<file path="src/rtl/ggf_pkg.sv">
// Shared defaults and FSM state type for the DRAM sequencer.
package ggf_pkg;

  localparam int unsigned DEF_REFRESH_INTERVAL = 108;
  localparam int unsigned DEF_TRP              = 2;
  localparam int unsigned DEF_TCAS             = 2;
  localparam int unsigned DEF_MAX_PENDING      = 3;

  typedef enum logic [2:0] {
    IDLE,
    ROW,
    COL,
    CAS,
    PRE,
    REF_CAS,
    REF_RAS
  } seq_state_e;

endpackage

</file>
<file path="src/rtl/refresh_scheduler.sv">
// Refresh interval timer and pending-refresh backlog counter.
module refresh_scheduler
  import ggf_pkg::*;
#(
  parameter int unsigned REFRESH_INTERVAL = DEF_REFRESH_INTERVAL,
  parameter int unsigned MAX_PENDING      = DEF_MAX_PENDING
) (
  input  logic       clk,
  input  logic       rst,
  input  logic       consume,
  output logic [1:0] pending,
  output logic       overrun
);

  localparam int unsigned TW = $clog2(REFRESH_INTERVAL + 1);
  localparam logic [1:0]  MAXP = 2'(MAX_PENDING);

  logic [TW-1:0] timer_q, timer_d;
  logic [1:0]    pending_q, pending_d;
  logic          overrun_q, overrun_d;
  logic          tick;

  assign tick    = (timer_q == TW'(REFRESH_INTERVAL - 1));
  assign pending = pending_q;
  assign overrun = overrun_q;

  // Timer wrap, backlog update and sticky overrun.
  always_comb begin
    timer_d   = tick ? '0 : timer_q + 1'b1;
    pending_d = pending_q;
    overrun_d = overrun_q;
    if (tick && !consume) begin
      if (pending_q == MAXP) overrun_d = 1'b1;
      else                   pending_d = pending_q + 2'd1;
    end else if (consume && !tick && pending_q != '0) begin
      pending_d = pending_q - 2'd1;
    end
  end

  always_ff @(posedge clk) begin
    if (rst) begin
      timer_q   <= '0;
      pending_q <= '0;
      overrun_q <= 1'b0;
    end else begin
      timer_q   <= timer_d;
      pending_q <= pending_d;
      overrun_q <= overrun_d;
    end
  end

endmodule

</file>
<file path="src/rtl/dram_sequencer.sv">
// DRAM access / CAS-before-RAS refresh sequencer with registered strobes.
module dram_sequencer
  import ggf_pkg::*;
#(
  parameter int unsigned REFRESH_INTERVAL = DEF_REFRESH_INTERVAL,
  parameter int unsigned TRP              = DEF_TRP,
  parameter int unsigned TCAS             = DEF_TCAS,
  parameter int unsigned MAX_PENDING      = DEF_MAX_PENDING
) (
  input  logic CLK,
  input  logic RESET,
  input  logic REQ,
  input  logic WRITE,
  input  logic UDS,
  input  logic LDS,
  output logic ADDR_SEL,
  output logic RASn,
  output logic UCASn,
  output logic LCASn,
  output logic MEMWn,
  output logic ACK,
  output logic REF_OVERRUN
);

  localparam logic [1:0] MAXP = 2'(MAX_PENDING);

  seq_state_e state_q, state_d;
  logic [2:0] cnt_q, cnt_d;
  logic       wr_q, wr_d, uds_q, uds_d, lds_q, lds_d;
  logic       ras_n_q, ras_n_d, ucas_n_q, ucas_n_d, lcas_n_q, lcas_n_d;
  logic       memw_n_q, memw_n_d, addr_sel_q, addr_sel_d, ack_q, ack_d;
  logic [1:0] pending;
  logic       overrun;
  logic       consume;

  assign consume = (state_q == REF_CAS);

  refresh_scheduler #(
    .REFRESH_INTERVAL(REFRESH_INTERVAL),
    .MAX_PENDING     (MAX_PENDING)
  ) u_sched (
    .clk    (CLK),
    .rst    (RESET),
    .consume(consume),
    .pending(pending),
    .overrun(overrun)
  );

  // Next state, phase counter and latched cycle attributes.
  always_comb begin
    state_d = state_q;
    cnt_d   = cnt_q;
    wr_d    = wr_q;
    uds_d   = uds_q;
    lds_d   = lds_q;
    case (state_q)
      IDLE: begin
        cnt_d = '0;
        if (pending == MAXP)    state_d = REF_CAS;
        else if (REQ)           state_d = ROW;
        else if (pending != '0) state_d = REF_CAS;
      end
      ROW: begin
        wr_d    = WRITE;
        uds_d   = UDS;
        lds_d   = LDS;
        state_d = COL;
      end
      COL: begin
        cnt_d   = '0;
        state_d = CAS;
      end
      CAS: begin
        // cnt saturates at TCAS so ACK fires once however long REQ is held
        if (cnt_q != 3'(TCAS)) cnt_d = cnt_q + 3'd1;
        if (!REQ && cnt_q >= 3'(TCAS - 1)) begin
          cnt_d   = '0;
          state_d = PRE;
        end
      end
      PRE: begin
        if (cnt_q == 3'(TRP - 1)) begin
          cnt_d   = '0;
          state_d = IDLE;
        end else begin
          cnt_d = cnt_q + 3'd1;
        end
      end
      REF_CAS: begin
        cnt_d   = '0;
        state_d = REF_RAS;
      end
      REF_RAS: begin
        if (cnt_q == 3'd1) begin
          cnt_d   = '0;
          state_d = PRE;
        end else begin
          cnt_d = cnt_q + 3'd1;
        end
      end
      default: begin
        cnt_d   = '0;
        state_d = IDLE;
      end
    endcase
  end

  // Outputs are decoded from the next state so they can be registered.
  always_comb begin
    ras_n_d    = 1'b1;
    ucas_n_d   = 1'b1;
    lcas_n_d   = 1'b1;
    memw_n_d   = 1'b1;
    addr_sel_d = 1'b0;
    ack_d      = 1'b0;
    case (state_d)
      ROW: ras_n_d = 1'b0;
      COL: begin
        ras_n_d    = 1'b0;
        addr_sel_d = 1'b1;
        memw_n_d   = ~wr_d;
      end
      CAS: begin
        ras_n_d    = 1'b0;
        addr_sel_d = 1'b1;
        ucas_n_d   = ~uds_d;
        lcas_n_d   = ~lds_d;
        memw_n_d   = ~wr_d;
        ack_d      = (cnt_d == 3'(TCAS - 1));
      end
      REF_CAS: begin
        ucas_n_d = 1'b0;
        lcas_n_d = 1'b0;
      end
      REF_RAS: begin
        ras_n_d  = 1'b0;
        ucas_n_d = 1'b0;
        lcas_n_d = 1'b0;
      end
      default: ;
    endcase
  end

  always_ff @(posedge CLK) begin
    if (RESET) begin
      state_q    <= IDLE;
      cnt_q      <= '0;
      wr_q       <= 1'b0;
      uds_q      <= 1'b0;
      lds_q      <= 1'b0;
      ras_n_q    <= 1'b1;
      ucas_n_q   <= 1'b1;
      lcas_n_q   <= 1'b1;
      memw_n_q   <= 1'b1;
      addr_sel_q <= 1'b0;
      ack_q      <= 1'b0;
    end else begin
      state_q    <= state_d;
      cnt_q      <= cnt_d;
      wr_q       <= wr_d;
      uds_q      <= uds_d;
      lds_q      <= lds_d;
      ras_n_q    <= ras_n_d;
      ucas_n_q   <= ucas_n_d;
      lcas_n_q   <= lcas_n_d;
      memw_n_q   <= memw_n_d;
      addr_sel_q <= addr_sel_d;
      ack_q      <= ack_d;
    end
  end

  assign RASn        = ras_n_q;
  assign UCASn       = ucas_n_q;
  assign LCASn       = lcas_n_q;
  assign MEMWn       = memw_n_q;
  assign ADDR_SEL    = addr_sel_q;
  assign ACK         = ack_q;
  assign REF_OVERRUN = overrun;

endmodule

</file>
<file path="config.mk">
export PLATFORM = ihp-sg13g2
export DESIGN_NAME = dram_sequencer
export DESIGN_NICKNAME = d
export VERILOG_FILES = /design/src/rtl/ggf_pkg.sv /design/src/rtl/refresh_scheduler.sv /design/src/rtl/dram_sequencer.sv
export SDC_FILE = /design/constraint.sdc
export NUM_CORES = 1
export LEC_CHECK = 0
export ABC_AREA = 0
export BUFFER_PORTS_ARGS = -buffer_cell sg13g2_buf_2
export CAP_MARGIN = 20
export CORE_ASPECT_RATIO = 1.1
export CORE_MARGIN = 20
export CORE_UTILIZATION = 30
export DETAILED_ROUTE_END_ITERATION = 10
export GPL_ROUTABILITY_DRIVEN = 0
export REMOVE_ABC_BUFFERS = 1
export SLEW_MARGIN = 20
export SYNTH_ARGS = -nofsm -noshare
export SYNTH_HDL_FRONTEND = slang
export SYNTH_SLANG_ARGS = --single-unit
</file>
<file path="constraint.sdc">
create_clock -name CLK -period 2.7 [get_ports CLK]
set_input_delay 0.405 -clock CLK [delete_from_list [all_inputs] [get_ports CLK]]
set_output_delay 0.405 -clock CLK [all_outputs]
set_load 0.05 [all_outputs]
</file>
# After elaboration in Yosys (flattened, before gate mapping)
# Cells that the tools add are included.
dict set report classes {
  bitwise 5
  eq_ne 17
  n_reduce_logical 19
  order_cmp 1
  muxes 21
  n_addsub 4
}
# cell n
set op_table {}
lappend op_table {{2-to-1 mux 3 bit} 9}
lappend op_table {{one-hot mux 3 bit (7 select lines)} 1}
lappend op_table {{equality test 3 bit (second input constant)} 5}
lappend op_table {{equality test 3 x 1 -> 1 bit (second input constant)} 4}
lappend op_table {{equality test 3 x 2 -> 1 bit (second input constant)} 4}
lappend op_table {{OR reduction 2 bit} 6}
lappend op_table {{one-hot mux 3 bit (3 select lines)} 1}
lappend op_table {{adder 7 x 1 -> 7 bit (second input constant)} 1}
lappend op_table {{equality test 7 bit (second input constant)} 1}
lappend op_table {{2-to-1 mux 2 bit} 3}
lappend op_table {{2-to-1 mux 1 bit} 5}
lappend op_table {{inverter 1 bit} 5}
lappend op_table {{logical AND 1 bit} 4}
lappend op_table {{one-hot mux 1 bit (2 select lines)} 2}
lappend op_table {{AND reduction 2 bit} 2}
lappend op_table {{nonzero test 2 bit} 2}
lappend op_table {{OR reduction 4 bit} 1}
lappend op_table {{adder 3 x 1 -> 3 bit (second input constant)} 1}
lappend op_table {{greater-or-equal comparator 3 x 1 -> 1 bit (second input constant)} 1}
lappend op_table {{zero test 1 bit} 3}
lappend op_table {{zero test 3 bit} 1}
lappend op_table {{!= test 3 x 2 -> 1 bit (second input constant)} 1}
lappend op_table {{adder 2 x 1 -> 2 bit (second input constant)} 1}
lappend op_table {{equality test 2 bit (second input constant)} 1}
lappend op_table {{2 further kinds} 2}
dict set report word_totals {
  reg_bits 25
  input_bits 6
}

# Depth between registers and ports, before layout
# Gate-level depths: netlist (run 1).
dict set report depth {
  depth_word 9
  ltp_mapped 6
  ltp_nobuf 4
}

# Hierarchy
# Synthesis (run 1) repeated with hierarchy kept, for this count alone.
dict set report unflattened {
  cells_unflattened 155
  hier_area_um2 2436.7
}
# module area_each_um2 cells_per_inst seq_area_each_um2 instances
set by_module_without_submodules {}
lappend by_module_without_submodules {dram_sequencer 1496.8 98 734.8 1}
lappend by_module_without_submodules {refresh_scheduler 939.9 57 489.9 1}

# Worst setup path after synthesis (run 1)
# Ideal clock, no wire load.
dict set report synth_timing {
  path_type {reg-to-reg}
  startpoint {register u_sched.timer_q[0]}
  endpoint {register u_sched.pending_q[0] (netlist: u_sched.pending[0])}
  setup_ps 133
  setup_slack_ps 1788
  stages_incl_launch_ff 6
  arrival_ps 779
  cell_sequence {dfrbpq_1 > and4_1 > and3_1 > buf_8 > mux2_1 > nand4_1}
}
dict set report synth_between {
  elab_chain_cells 6
  word_cells_on_any_way 9
  cone_classes {eq/ne (2); mux (1); reduce/logical (6)}
}
# item line
set synth_rtl {}
lappend synth_rtl {{start: declaration} refresh_scheduler.sv:18} ;# logic [TW-1:0] timer_q, timer_d;
lappend synth_rtl {{start signal: assignment} refresh_scheduler.sv:46} ;# timer_q <= timer_d;
lappend synth_rtl {{equality test 7 bit (*)} refresh_scheduler.sv:23} ;# assign tick = (timer_q == TW'(REFRESH_INTERVAL - 1));
lappend synth_rtl {{zero test 1 bit} refresh_scheduler.sv:35} ;# end else if (consume && !tick && pending_q != '0) begin
lappend synth_rtl {{logical AND 1 bit (2 in a row)} refresh_scheduler.sv:35}
lappend synth_rtl {{nonzero test 2 bit (no source line)} --}
lappend synth_rtl {{AND reduction 2 bit (no source line)} --}
lappend synth_rtl {{end signal: assignment} refresh_scheduler.sv:47} ;# pending_q <= pending_d;
lappend synth_rtl {{end: declaration} refresh_scheduler.sv:19} ;# logic [1:0] pending_q, pending_d;
# Mark *: on every way between the ends. The rest lies on a longest branch, timed or not.
# A chain may end at the register's enable or synchronous reset.

# Worst setup path after layout (run 1)
dict set report layout_timing {
  startpoint {register state_q[1]}
  endpoint {register u_sched.pending_q[0] (netlist: u_sched.pending[0])}
}
dict set report layout_between {
  elab_chain_cells 5
  word_cells_on_any_way 9
  cone_classes {eq/ne (2); mux (1); reduce/logical (6)}
}
# item line
set layout_rtl {}
lappend layout_rtl {{start: declaration} dram_sequencer.sv:27} ;# seq_state_e state_q, state_d;
lappend layout_rtl {{start signal: assignment} dram_sequencer.sv:158} ;# state_q <= state_d;
lappend layout_rtl {{equality test 3 bit (*)} dram_sequencer.sv:36} ;# assign consume = (state_q == REF_CAS);
lappend layout_rtl {{zero test 1 bit / logical AND 1 bit (equally long branches)} {refresh_scheduler.sv:32, refresh_scheduler.sv:35}}
lappend layout_rtl {{logical AND 1 bit, on equally long branches} {refresh_scheduler.sv:32, refresh_scheduler.sv:35}}
lappend layout_rtl {{!= test 2 bit (no source line) / nonzero test 2 bit (equally long branches)} --}
lappend layout_rtl {{AND reduction 2 bit (no source line)} --}
# Marked as above.

==> results of run 1 <==
[synthesized netlist by cell type (all sizes together), types with 3 or more instances]
cell type	instances
nor2b	6
a221oi	4
xnor2	3
nand3b	5
nand2b	7
nand2	8
nand4	3
a21oi	16
nand3	8
dfrbpq	25
inv	9
nor4	8
o21ai	13
nor3	8
nor2	18
buf	8
[metrics by stage]
| step | power (mW) | setup WS, ps | utilization [%] |
|---|---|---|---|
| 2_1_floorplan | 0.597 | 1740 | - |
| 6_report | 0.777 | 1570 | 35.0 |
| 4_1_cts | 0.785 | 1540 | 35.0 |
| 5_1_grt | 0.807 | 1440 | 35.0 |
| 3_5_place_dp | 0.627 | 1460 | 33.9 |
| 3_3_place_gp | 0.627 | 1500 | 33.9 |
[path summary, 6_finish.rpt]
path                                start                               to  depth (start not counted)
min reg2reg  u_sched.overrun$_SDFFE_PP0P_     u_sched.overrun$_SDFFE_PP0P_                          2
max                 state_q[1]$_SDFF_PP0_  u_sched.pending[0]$_SDFFE_PP0P_                          5
max reg2reg         state_q[1]$_SDFF_PP0_  u_sched.pending[0]$_SDFFE_PP0P_                          5
min          u_sched.overrun$_SDFFE_PP0P_     u_sched.overrun$_SDFFE_PP0P_                          2
[cell families (layout without fill, tap and decap cells)]
kind of cell | Yosys count | after routing | synth area share (%)
AOI/OAI and AO/OA | 36 | 36 | 13.7
xor gates and xnor gates | 5 | 5 | 2.79
buffers and inverters | 17 | 38 | 6.76
DFF | 25 | 25 | 47.0
muxes | 1 | 1 | 0.697
other | 1 | 25 | 0.279
and+or+nand+nor | 79 | 79 | 28.7
[sequential cells by signal (all words and copies together) (netlist names), 2 cells and up]
| signal | cells |
|---|---|
| cnt_q | 3 |
| state_q | 3 |
| u_sched.pending | 2 |
| u_sched.timer_q | 7 |
[power by group through the flow]
stage	logic [mW]	registers, mW	clock network (mW)
after global routing	0.102	0.529	0.176
after floorplan	0.0456	0.551	0
final	0.0925	0.528	0.156
after detailed placement	0.0921	0.535	0
after global placement	0.0925	0.535	0
after CTS	0.0925	0.528	0.164
[routing by layer]
metal   track usage [%]  wire length, µm  vias to the layer above  part of all wire [%]
Metal2             8.64             2290                      553                    55
Metal3             5.20             1760                       21                    42
Metal5                0                0                        -                     0
Metal1                -                -                      664                     -
Metal4                0              120                        0                   2.9
[worst register-to-register path: stages, from the launching register on]
cell and delay, ps:
dfrbpq_1 220, buf_1 160, nand3b_1 260, or4_1 210, mux2_1 120, nand4_1 50
[layout make-up]
cell class	count	area [µm²]
Timing Repair Buffer	21	174
Sequential cell	25	1220
Multi-Input combinational cell	121	1200
Inverter	9	52.6
Clock inverter	3	16.3
Fill cell	559	5430
Tie cell	25	181
Clock buffer	5	72.6
==> results.md, run 1 <==
- Synth area leaders: dfrbpq_1 (47%), a21oi_1 (5.6%), nor2_1 (4.7%), o21ai_1 (4.5%), nor4_1 (3.3%)
- Routed len/inst: ~20 µm
- DP Area: roughly 0.0028 mm²
- PD cells: between 200 and 300 mW/mm²
- Total CTS buffers: 5
- RSZ-0062 raised after global routing: no
- Worst hold path type: reg2reg
- Ys Warns: 1
- Post-Syn Area per Cell: between 15 and 20 µm²
- Pin count of the biggest net entering global routing: 9
- Reg clk slew, reported paths: roughly 50 ps
- Cell Area, Synth: ~0.0026 mm²
- Sw Ratio: a little under 20%
- # DRC: 0
- Combinational fraction of design power: a little under an eighth
- Tcrit/Tclk final: a little over two fifths
- Cell-internal power: 622 µW
- Post-CTS Resized: 0
- Setup Viol. Count Final: 0
- Outcome: complete, no violations
- Ports: 13
- First-pass GRT wire length: 6800 µm
- Row count: 25
- Final Max Tran Viols: 0
- Cell taking the most area after synthesis: dfrbpq_1
- CP endpoint kind: register
- Max-fanout violation count: 0
- Initial antenna violation count: 0
- VDD IR max: about 1.3 mV
- Final hold violations: 0
- Clock Path Buffers: 2
- Final hold slack: just over 300 ps
- Area share of the largest cell type after synthesis: a little under half
- Drt first pass iters: 4
- Max-slew headroom: around nine tenths
- H-tree Lvls: 2
- IO buf count: 12
- Clock sinks: 25
- Design Area, Final: 0.00292 mm²
- GRT Util Overall: approximately 3.4%
- Area added between synthesis and finish: 12.1%
- Vias in the first global route: 1169
- Crit-path leading delay family: simple AND/OR/NAND/NOR gates
- Clk root buf: buf_4
- Flop pwr share: between 60 and 70%
- Fmax: about 880 MHz
- Max-Cap Viols: 0
- Setup TNS Final: 0 ps
- Die width: ~130 µm
- Reg2Reg Setup Slack: roughly 1600 ps
- # Taps: 0
- Layout Skew: roughly 4.5 ps
- Final min period: between 1000 and 1500 ps
- Post-route ant nets: 0
- Post-CTS Hold Fix Bufs: 0
- Final WL: approximately 4200 µm
- Number of diodes: 0
- Fin cells: approximately 210
- Worst setup SP type: register
- Sw power: roughly 150 µW
- Layout Nets: 214
- Core area: 0.00835 mm²
- Seq/Total Area, Yosys: 47.0%
- Crit-path slowest cell: nand3b_1
- Max stage delay on crit path: approximately 260 ps
- Clock share of power: about 20%
- Max FO, Critical Path: 7
- Via count: ~1200
- Cells after Synth: 164
- Placed cells: roughly 200
- Initial Util: a little under a third
- Via density per instance: 5.92
- Initial drt markers: 52
- Die ar.: between 0.015 and 0.02 mm²
- CP Class: reg2reg
- Skew-Pair Late Insertion Delay: 200 ps
- Yosys reg bits: 25
- Commonest non-fill, non-tap cells in the layout: dfrbpq_1 (25), tiehi (25), nor2_1 (17)
- CP cell instances: buf_1 > nand3b_1 > or4_1 > mux2_1 > nand4_1
- Slew @ Worst Pin: 227 ps
- Crit path DAT: roughly 1200 ps
- Crit path required time: around 2800 ps
- Crit path buffers/inverters: 1
- Ys flop type: dfrbpq_1
- TritonCTS clock tree: done
- Netlist cell types: 33
- Post-CTS Setup Bufs: 0
- Layout cell share with drive strength beyond 1: 10.5%
- Leak: approximately 350 nW
- Die H: roughly 140 µm
- GRT overflow: 0
- DP HPWL: between 3000 and 4000 µm
(Power assumes the default switching activity.)
==> run 2: changes to the inputs <==
clock period = 1.2 ns   (was 2.7 ns; I/O delays follow)
==> run 2 against run 1 <==
Compared with the run above:
- clock power rose by 120%
- wire length rose by 0.43%
- clock skew fell by 1.4 ps
- critical path depth did not move
- clock-buffer cell count did not move
- first-iteration DRC count fell by 35%
- sequential share of layout area did not move
- utilization did not move
- critical path type unchanged
- sequential cell count did not move
- worst hold slack got worse by 150 ps
==> results.md, run 2 (synthesized netlist as in run 1, its figures left out) <==
- Final hold violations: 0 (unchanged)
- Die width: 129 µm (unchanged)
- Reg area: 0.00122 mm² (unchanged)
- Metal4 routed WL: 76 µm (-37%)
- Fillers: 554 (-0.89%)
- Row count: 25 (unchanged)
- Layout Nets: 214 (unchanged)
- TritonCTS clock tree: done
- Crit path DAT: 1120 ps (-90 ps)
- Setup TNS Final: 0 ps (unchanged)
- # DRC: 0 (unchanged)
- Final hold slack: 152 ps (-154 ps)
- Via count: 1208 (-2.4%)
- Slew @ Worst Pin: 237 ps (+10.3 ps)
- Hold path endpoint: u_sched.timer_q[0]$_SDFF_PP0_
- Tcrit/Tclk final: 88.8% (+47 points)
- GRT Util Overall: 3.38% (unchanged)
- Die ar.: 0.0177 mm² (unchanged)
- Ports: 13 (unchanged)
- Design Area, Final: 0.00292 mm² (unchanged)
- Fmax: 938 MHz (+6.3%)
- Crit-path slowest cell: dfrbpq_1
- Footprint of the multi-input gates: 0.00120 mm² (unchanged)
- Commonest non-fill, non-tap cells in the layout: dfrbpq_1 (25), tiehi (25), nor2_1 (17)
- Pin count of the biggest net entering global routing: 9 (unchanged)
- Worst setup SP type: register
- Post-route ant nets: 0 (unchanged)
- CP endpoint kind: register
- Initial drt markers: 34 (-35%)
- Layout Skew: 3.12 ps (-1.40 ps)
- PD cells: 599 mW/mm² (+120%)
- Max reg flops: 7 (unchanged)
- VDD IR max: 3.13 mV (+140%)
- Max stage delay on crit path: 260 ps (about the same)
- RSZ-0062 raised after global routing: no
- Max-fanout violation count: 0 (unchanged)
- R2R Path End: ACK$_SDFF_PP0_
- Post-CTS Setup Bufs: 0 (unchanged)
- DP HPWL: 3230 µm (-0.11%)
- Core area: 0.00835 mm² (unchanged)
- GRT overflow: 0 (unchanged)
- Routed len/inst: 20.0 µm (+0.43%)
- Final min period: 1070 ps (-67.5 ps)
- Initial Util: 31.2% (unchanged)
- Skew-Pair Late Insertion Delay: 200 ps (about the same)
- Worst R2R Start: state_q[0]$_SDFF_PP0_
- Worst hold path type: in2reg
- Max FO, Critical Path: 7 (unchanged)
- Clk root buf: buf_4
- Biggest register: u_sched.timer_q
- DP Area: 0.00283 mm² (unchanged)
- Worst reg2reg path depth: 5 (unchanged)
- Min-delay src: RESET
- Initial antenna violation count: 0 (unchanged)
- Total CTS buffers: 5 (unchanged)
- WL Metal2: 2290 µm (+0.17%)
- Die H: 138 µm (unchanged)
- Max-slew headroom: 90.6% (-0.41 points)
- Post-CTS Resized: 0 (unchanged)
- Final Max Tran Viols: 0 (unchanged)
- IO buf count: 12 (unchanged)
- Number of diodes: 0 (unchanged)
- Max-Cap Viols: 0 (unchanged)
- Setup Viol. Count Final: 0 (unchanged)
- Via density per instance: 5.78 (-2.4%)
- Vias in the first global route: 1178 (+0.77%)
- Drt first pass iters: 4 (unchanged)
- CP cell instances: buf_1 > nand2b_2 > nor2_2 > a221oi_1 > nor4_1
- CP Class: reg2reg
- Layout cell share with drive strength beyond 1: 10.5% (unchanged)
- Crit path required time: 1260 ps (-1520 ps)
- First-pass GRT wire length: 6740 µm (-0.96%)
- Reg2Reg Setup Slack: 130 ps (-1430 ps)
- # Taps: 0 (unchanged)
- Clock sinks: 25 (unchanged)
- Area added between synthesis and finish: 12.1% (unchanged)
- Final WL: 4190 µm (+0.43%)
- H-tree Lvls: 2 (unchanged)
- Post-CTS Hold Fix Bufs: 0 (unchanged)
- Outcome: complete, no violations
- Reg clk slew, reported paths: 50 ps (about the same)
- Largest registers: u_sched.timer_q (7), cnt_q (3), state_q (3)
- Clock Path Buffers: 2 (unchanged)
- Routed wl Metal3: 1820 µm (+3.3%)
- WHS Path Cells: 2 (unchanged)
- Leak: 345 nW (+0.11%)
run 2: cell counts in the layout (fill, tap and decap cells not counted):
No cell type changed its count.
run 2: how the worst max path moves through the flow:
stage,slack (ps),from,endpoint
floorplan,240,state_q[2]$_SDFF_PP0_,u_sched.pending[0]$_SDFFE_PP0P_
global placement,120,state_q[0]$_SDFF_PP0_,ACK$_SDFF_PP0_
detailed placement,160,state_q[0]$_SDFF_PP0_,ACK$_SDFF_PP0_
CTS,140,state_q[0]$_SDFF_PP0_,ACK$_SDFF_PP0_
global route,50,state_q[0]$_SDFF_PP0_,ACK$_SDFF_PP0_
finish,130,state_q[0]$_SDFF_PP0_,ACK$_SDFF_PP0_
run 2: final cells by class:
class / count / share of cell area [%]
flip-flops and latches: 25 / 42.0
multi-input cells: 121 / 41.0
tie cells: 25 / 6.22
repair buffers: 21 / 5.97
clock buffers: 5 / 2.49
inverters: 9 / 1.80
clock inverters: 3 / 0.560
run 2: power breakdown:
part	switching, mW	internal [mW]
sequential	0.0281	1.17
combinational	0.133	0.0702
clock	0.185	0.162
total	0.346	1.40
run 2: metrics by stage:
stage | total power, mW | utilization [%] | std cells | setup WS [ps]
6_report | 1.75 | 35.0 | 209 | 134
4_1_cts | 1.76 | 35.0 | 209 | 139
5_1_grt | 1.82 | 35.0 | 209 | 45.7
3_5_place_dp | 1.41 | 33.9 | 201 | 157
2_1_floorplan | 1.34 | - | 180 | 245
3_3_place_gp | 1.41 | 33.9 | 201 | 117
run 2: worst max-delay path: cells and delay by family, from the launching register on:
family	cells	cell delay (ps)
compound gates	1	130
simple gates	3	390
buf+inv	1	150
flops	1	260
run 2: layer usage:
layer | vias to the layer above | share of wire, % | global-route usage [%]
Metal5 | - | 0 | 0
Metal4 | 0 | 1.8 | 0
Metal3 | 12 | 43 | 5.28
Metal2 | 536 | 55 | 8.53
Metal1 | 660 | - | -
==> run 3: changes to the inputs <==
ABC_AREA = 1   (was 0)
==> run 3 against run 2 <==
Compared with the run above:
- clock power fell by 1%
- critical path type unchanged
- utilization up 2.5 points
- sequential power up 6%
- final cell count fell by 3.3%
- highest routed layer unchanged
- fmax grew 11%
- cell area decreased by 5.7%
- via count fell by 16%
- power increased by 13%
- clock-buffer cell count is the same
==> results.md, run 3 <==
- Max-fanout violation count: 0 (unchanged)
- Ports: 13 (unchanged)
- Via density per instance: 5.05 (-13%)
- Worst setup endpoint: RASn$_SDFF_PP1_
- Layout Skew: 4.30 ps (+1.19 ps)
- Via count: 1020 (-16%)
- Final Max Tran Viols: 0 (unchanged)
- Ys Warns: 1 (unchanged)
- H-tree Lvls: 2 (unchanged)
- Cell taking the most area after synthesis: dfrbpq_1
- Post-Syn Area per Cell: 15.1 µm² (-4.7%)
- Outcome: complete, no violations
- Max FO, Critical Path: 4 (-3)
- Final min period: 961 ps (-104 ps)
- Final WL: 3610 µm (-14%)
- CP startpoint: cnt_q[1]$_SDFF_PP0_
- Cell-internal power: 1.51 mW (+8.0%)
- Synth area leaders: dfrbpq_1 (52%), nand2_1 (8.3%), nor2_1 (7.0%), a21oi_1 (4.6%), nand2_2 (4.1%)
- Commonest non-fill, non-tap cell in the layout: nand2_1
- CP Class: reg2reg
- Biggest register: u_sched.timer_q
- IO buf count: 12 (unchanged)
- Setup TNS Final: 0 ps (unchanged)
- Core area: 0.00734 mm² (-12%)
- Max-slew headroom: 93.2% (+2.7 points)
- Clock share of power: 17.4% (-2.5 points)
- VDD IR max: 3.44 mV (+10%)
- Clk root buf: buf_4
- First-pass GRT wire length: 5990 µm (-11%)
- Combinational fraction of design power: 18.1% (+6.5 points)
- Crit path required time: 1280 ps (+20 ps)
- Reg2Reg Setup Slack: 240 ps (+100 ps)
- Grt Metal2 use: 7.74% (-0.79 points)
- # DRC: 0 (unchanged)
- Fmax: 1040 MHz (+11%)
- Number of diodes: 0 (unchanged)
- # Taps: 0 (unchanged)
- Worst setup SP type: register
- Largest registers: u_sched.timer_q (7), cnt_q (3), state_q (3)
- Sw power: 458 µW (+32%)
- Crit path DAT: 1050 ps (-70 ps)
- Reg clk slew, reported paths: 50 ps (about the same)
- Die ar.: 0.0166 mm² (-6.2%)
- Leak: 295 nW (-15%)
- Skew-Pair Late Insertion Delay: 190 ps (about the same)
- Total CTS buffers: 5 (unchanged)
- Pin count of the biggest net entering global routing: 9 (unchanged)
- Area added between synthesis and finish: 15.8%
- Cell Area, Synth: 0.00238 mm² (-8.8%)
- Die H: 133 µm (-3.2%)
- Worst reg2reg path depth: 6 (+1)
- Synth cell count leaders: nand2_1 (27), dfrbpq_1 (25), nor2_1 (23), a21oi_1 (12)
- Post-route ant nets: 0 (unchanged)
- PD cells: 716 mW/mm² (+20%)
- GRT overflow: 0 (unchanged)
- Post-CTS Hold Fix Bufs: 0 (unchanged)
- Sw Ratio: 23.2% (+3.4 points)
- Grt Metal3 use: 5.46% (+0.17 points)
- Most Crowded Layer GR: Metal2
- Row count: 23 (-8.0%)
- Final hold violations: 0 (unchanged)
- Vias in the first global route: 1080 (-8.3%)
- Initial Util: 32.3% (+1.1 points)
- Initial antenna violation count: 0 (unchanged)
- Yosys reg bits: 25 (unchanged)
- Metal4 usage: 0% (unchanged)
- Flop pwr share: 64.5% (-4.0 points)
- Worst hold path type: in2reg
- Die width: 125 µm (-3.1%)
- R2R Path End: RASn$_SDFF_PP1_
- Slew @ Worst Pin: 170 ps (-66.8 ps)
- CP endpoint kind: register
- Layout Nets: 207 (-3.3%)
- Commonest non-fill, non-tap cells in the layout: nand2_1 (27), dfrbpq_1 (25), tiehi (25)
- Layout cell share with drive strength beyond 1: 22.8% (+12 points)
- Routed len/inst: 17.9 µm (-11%)
- Setup Viol. Count Final: 0 (unchanged)
- Final hold slack: 174 ps (+21.9 ps)
- Clock sinks: 25 (unchanged)
- Initial drt markers: 36 (+5.9%)
- Seq/Total Area, Yosys: 51.6% (+4.5 points)
- Max reg flops: 7 (unchanged)
- DP HPWL: 2950 µm (-8.7%)
- Clock Path Buffers: 2 (unchanged)
- Cells after Synth: 157 (-4.3%)
- Worst R2R Start: cnt_q[1]$_SDFF_PP0_
- Netlist cell types: 24 (-27%)
- TritonCTS clock tree: done
- Area share of the largest cell type after synthesis: 51.6% (+4.5 points)
- Total Power: 1.97 mW (+13%)
- Post-CTS Setup Bufs: 0 (unchanged)
- GRT Util Overall: 3.23% (-0.15 points)
- Drt first pass iters: 4 (unchanged)
- Tcrit/Tclk final: 80.1% (-8.7 points)
- Post-CTS Resized: 0 (unchanged)
- Ys flop type: dfrbpq_1
- Max-Cap Viols: 0 (unchanged)
- RSZ-0062 raised after global routing: no
- Most common cell in the synthesized netlist: nand2_1
run 3: stage by stage:
step	setup slack (ps)	cells	util [%]	instance area [µm²]
after CTS	238	202	37.5	2750
after detailed placement	238	194	36.2	2660
final	239	202	37.5	2750
after floorplan	299	179	-	2530
after global routing	181	202	37.5	2750
after global placement	246	194	36.2	2660
run 3: power by group through the flow:
stage	clock, mW	combinational [mW]	sequential (mW)
2_1_floorplan	0	0.193	1.34
3_3_place_gp	0	0.359	1.28
3_5_place_dp	0	0.360	1.29
4_1_cts	0.363	0.360	1.27
5_1_grt	0.389	0.395	1.28
6_report	0.343	0.356	1.27
run 3: cell families after synthesis:
family	synth area share, %
compound gates	7.87
xor+xnor	0.611
mux	0.764
flops	51.6
simple gates	33.4
other cells	0.306
buf+inv	5.50
run 3: area by class of cell:
class,count,area (µm²)
fill,481,4590
multi-input combinational,113,1010
clock inverter,3,16.3
inverter,16,109
sequential,25,1220
clock buffer,5,72.6
tie,25,181
timing repair buffer,15,134
run 3: worst max-delay path, cell delays in order, from the launching register on:
cell and delay (ps):
dfrbpq_1 210, inv_1 50, nand3_1 160, o21ai_1 140, nand2_1 90, nor3_1 140, nor2_2 60
run 3: how the worst min path moves through the flow:
stage	start	end	slack (ps)	cells after the start
2_1_floorplan	RESET	cnt_q[0]$_SDFF_PP0_	230	1
3_3_place_gp	u_sched.timer_q[0]$_SDFF_PP0_	u_sched.timer_q[0]$_SDFF_PP0_	280	1
3_5_place_dp	u_sched.timer_q[0]$_SDFF_PP0_	u_sched.timer_q[0]$_SDFF_PP0_	280	1
4_1_cts	RESET	u_sched.overrun$_SDFFE_PP0P_	180	2
5_1_grt	RESET	u_sched.overrun$_SDFFE_PP0P_	180	2
6_report	RESET	u_sched.overrun$_SDFFE_PP0P_	170	2
run 3: metal layers:
| layer | wire length, µm | share of wire (%) |
|---|---|---|
| Metal5 | 0 | 0 |
| Metal3 | 1650 | 46 |
| Metal4 | 32 | 0.89 |
| Metal2 | 1930 | 53 |
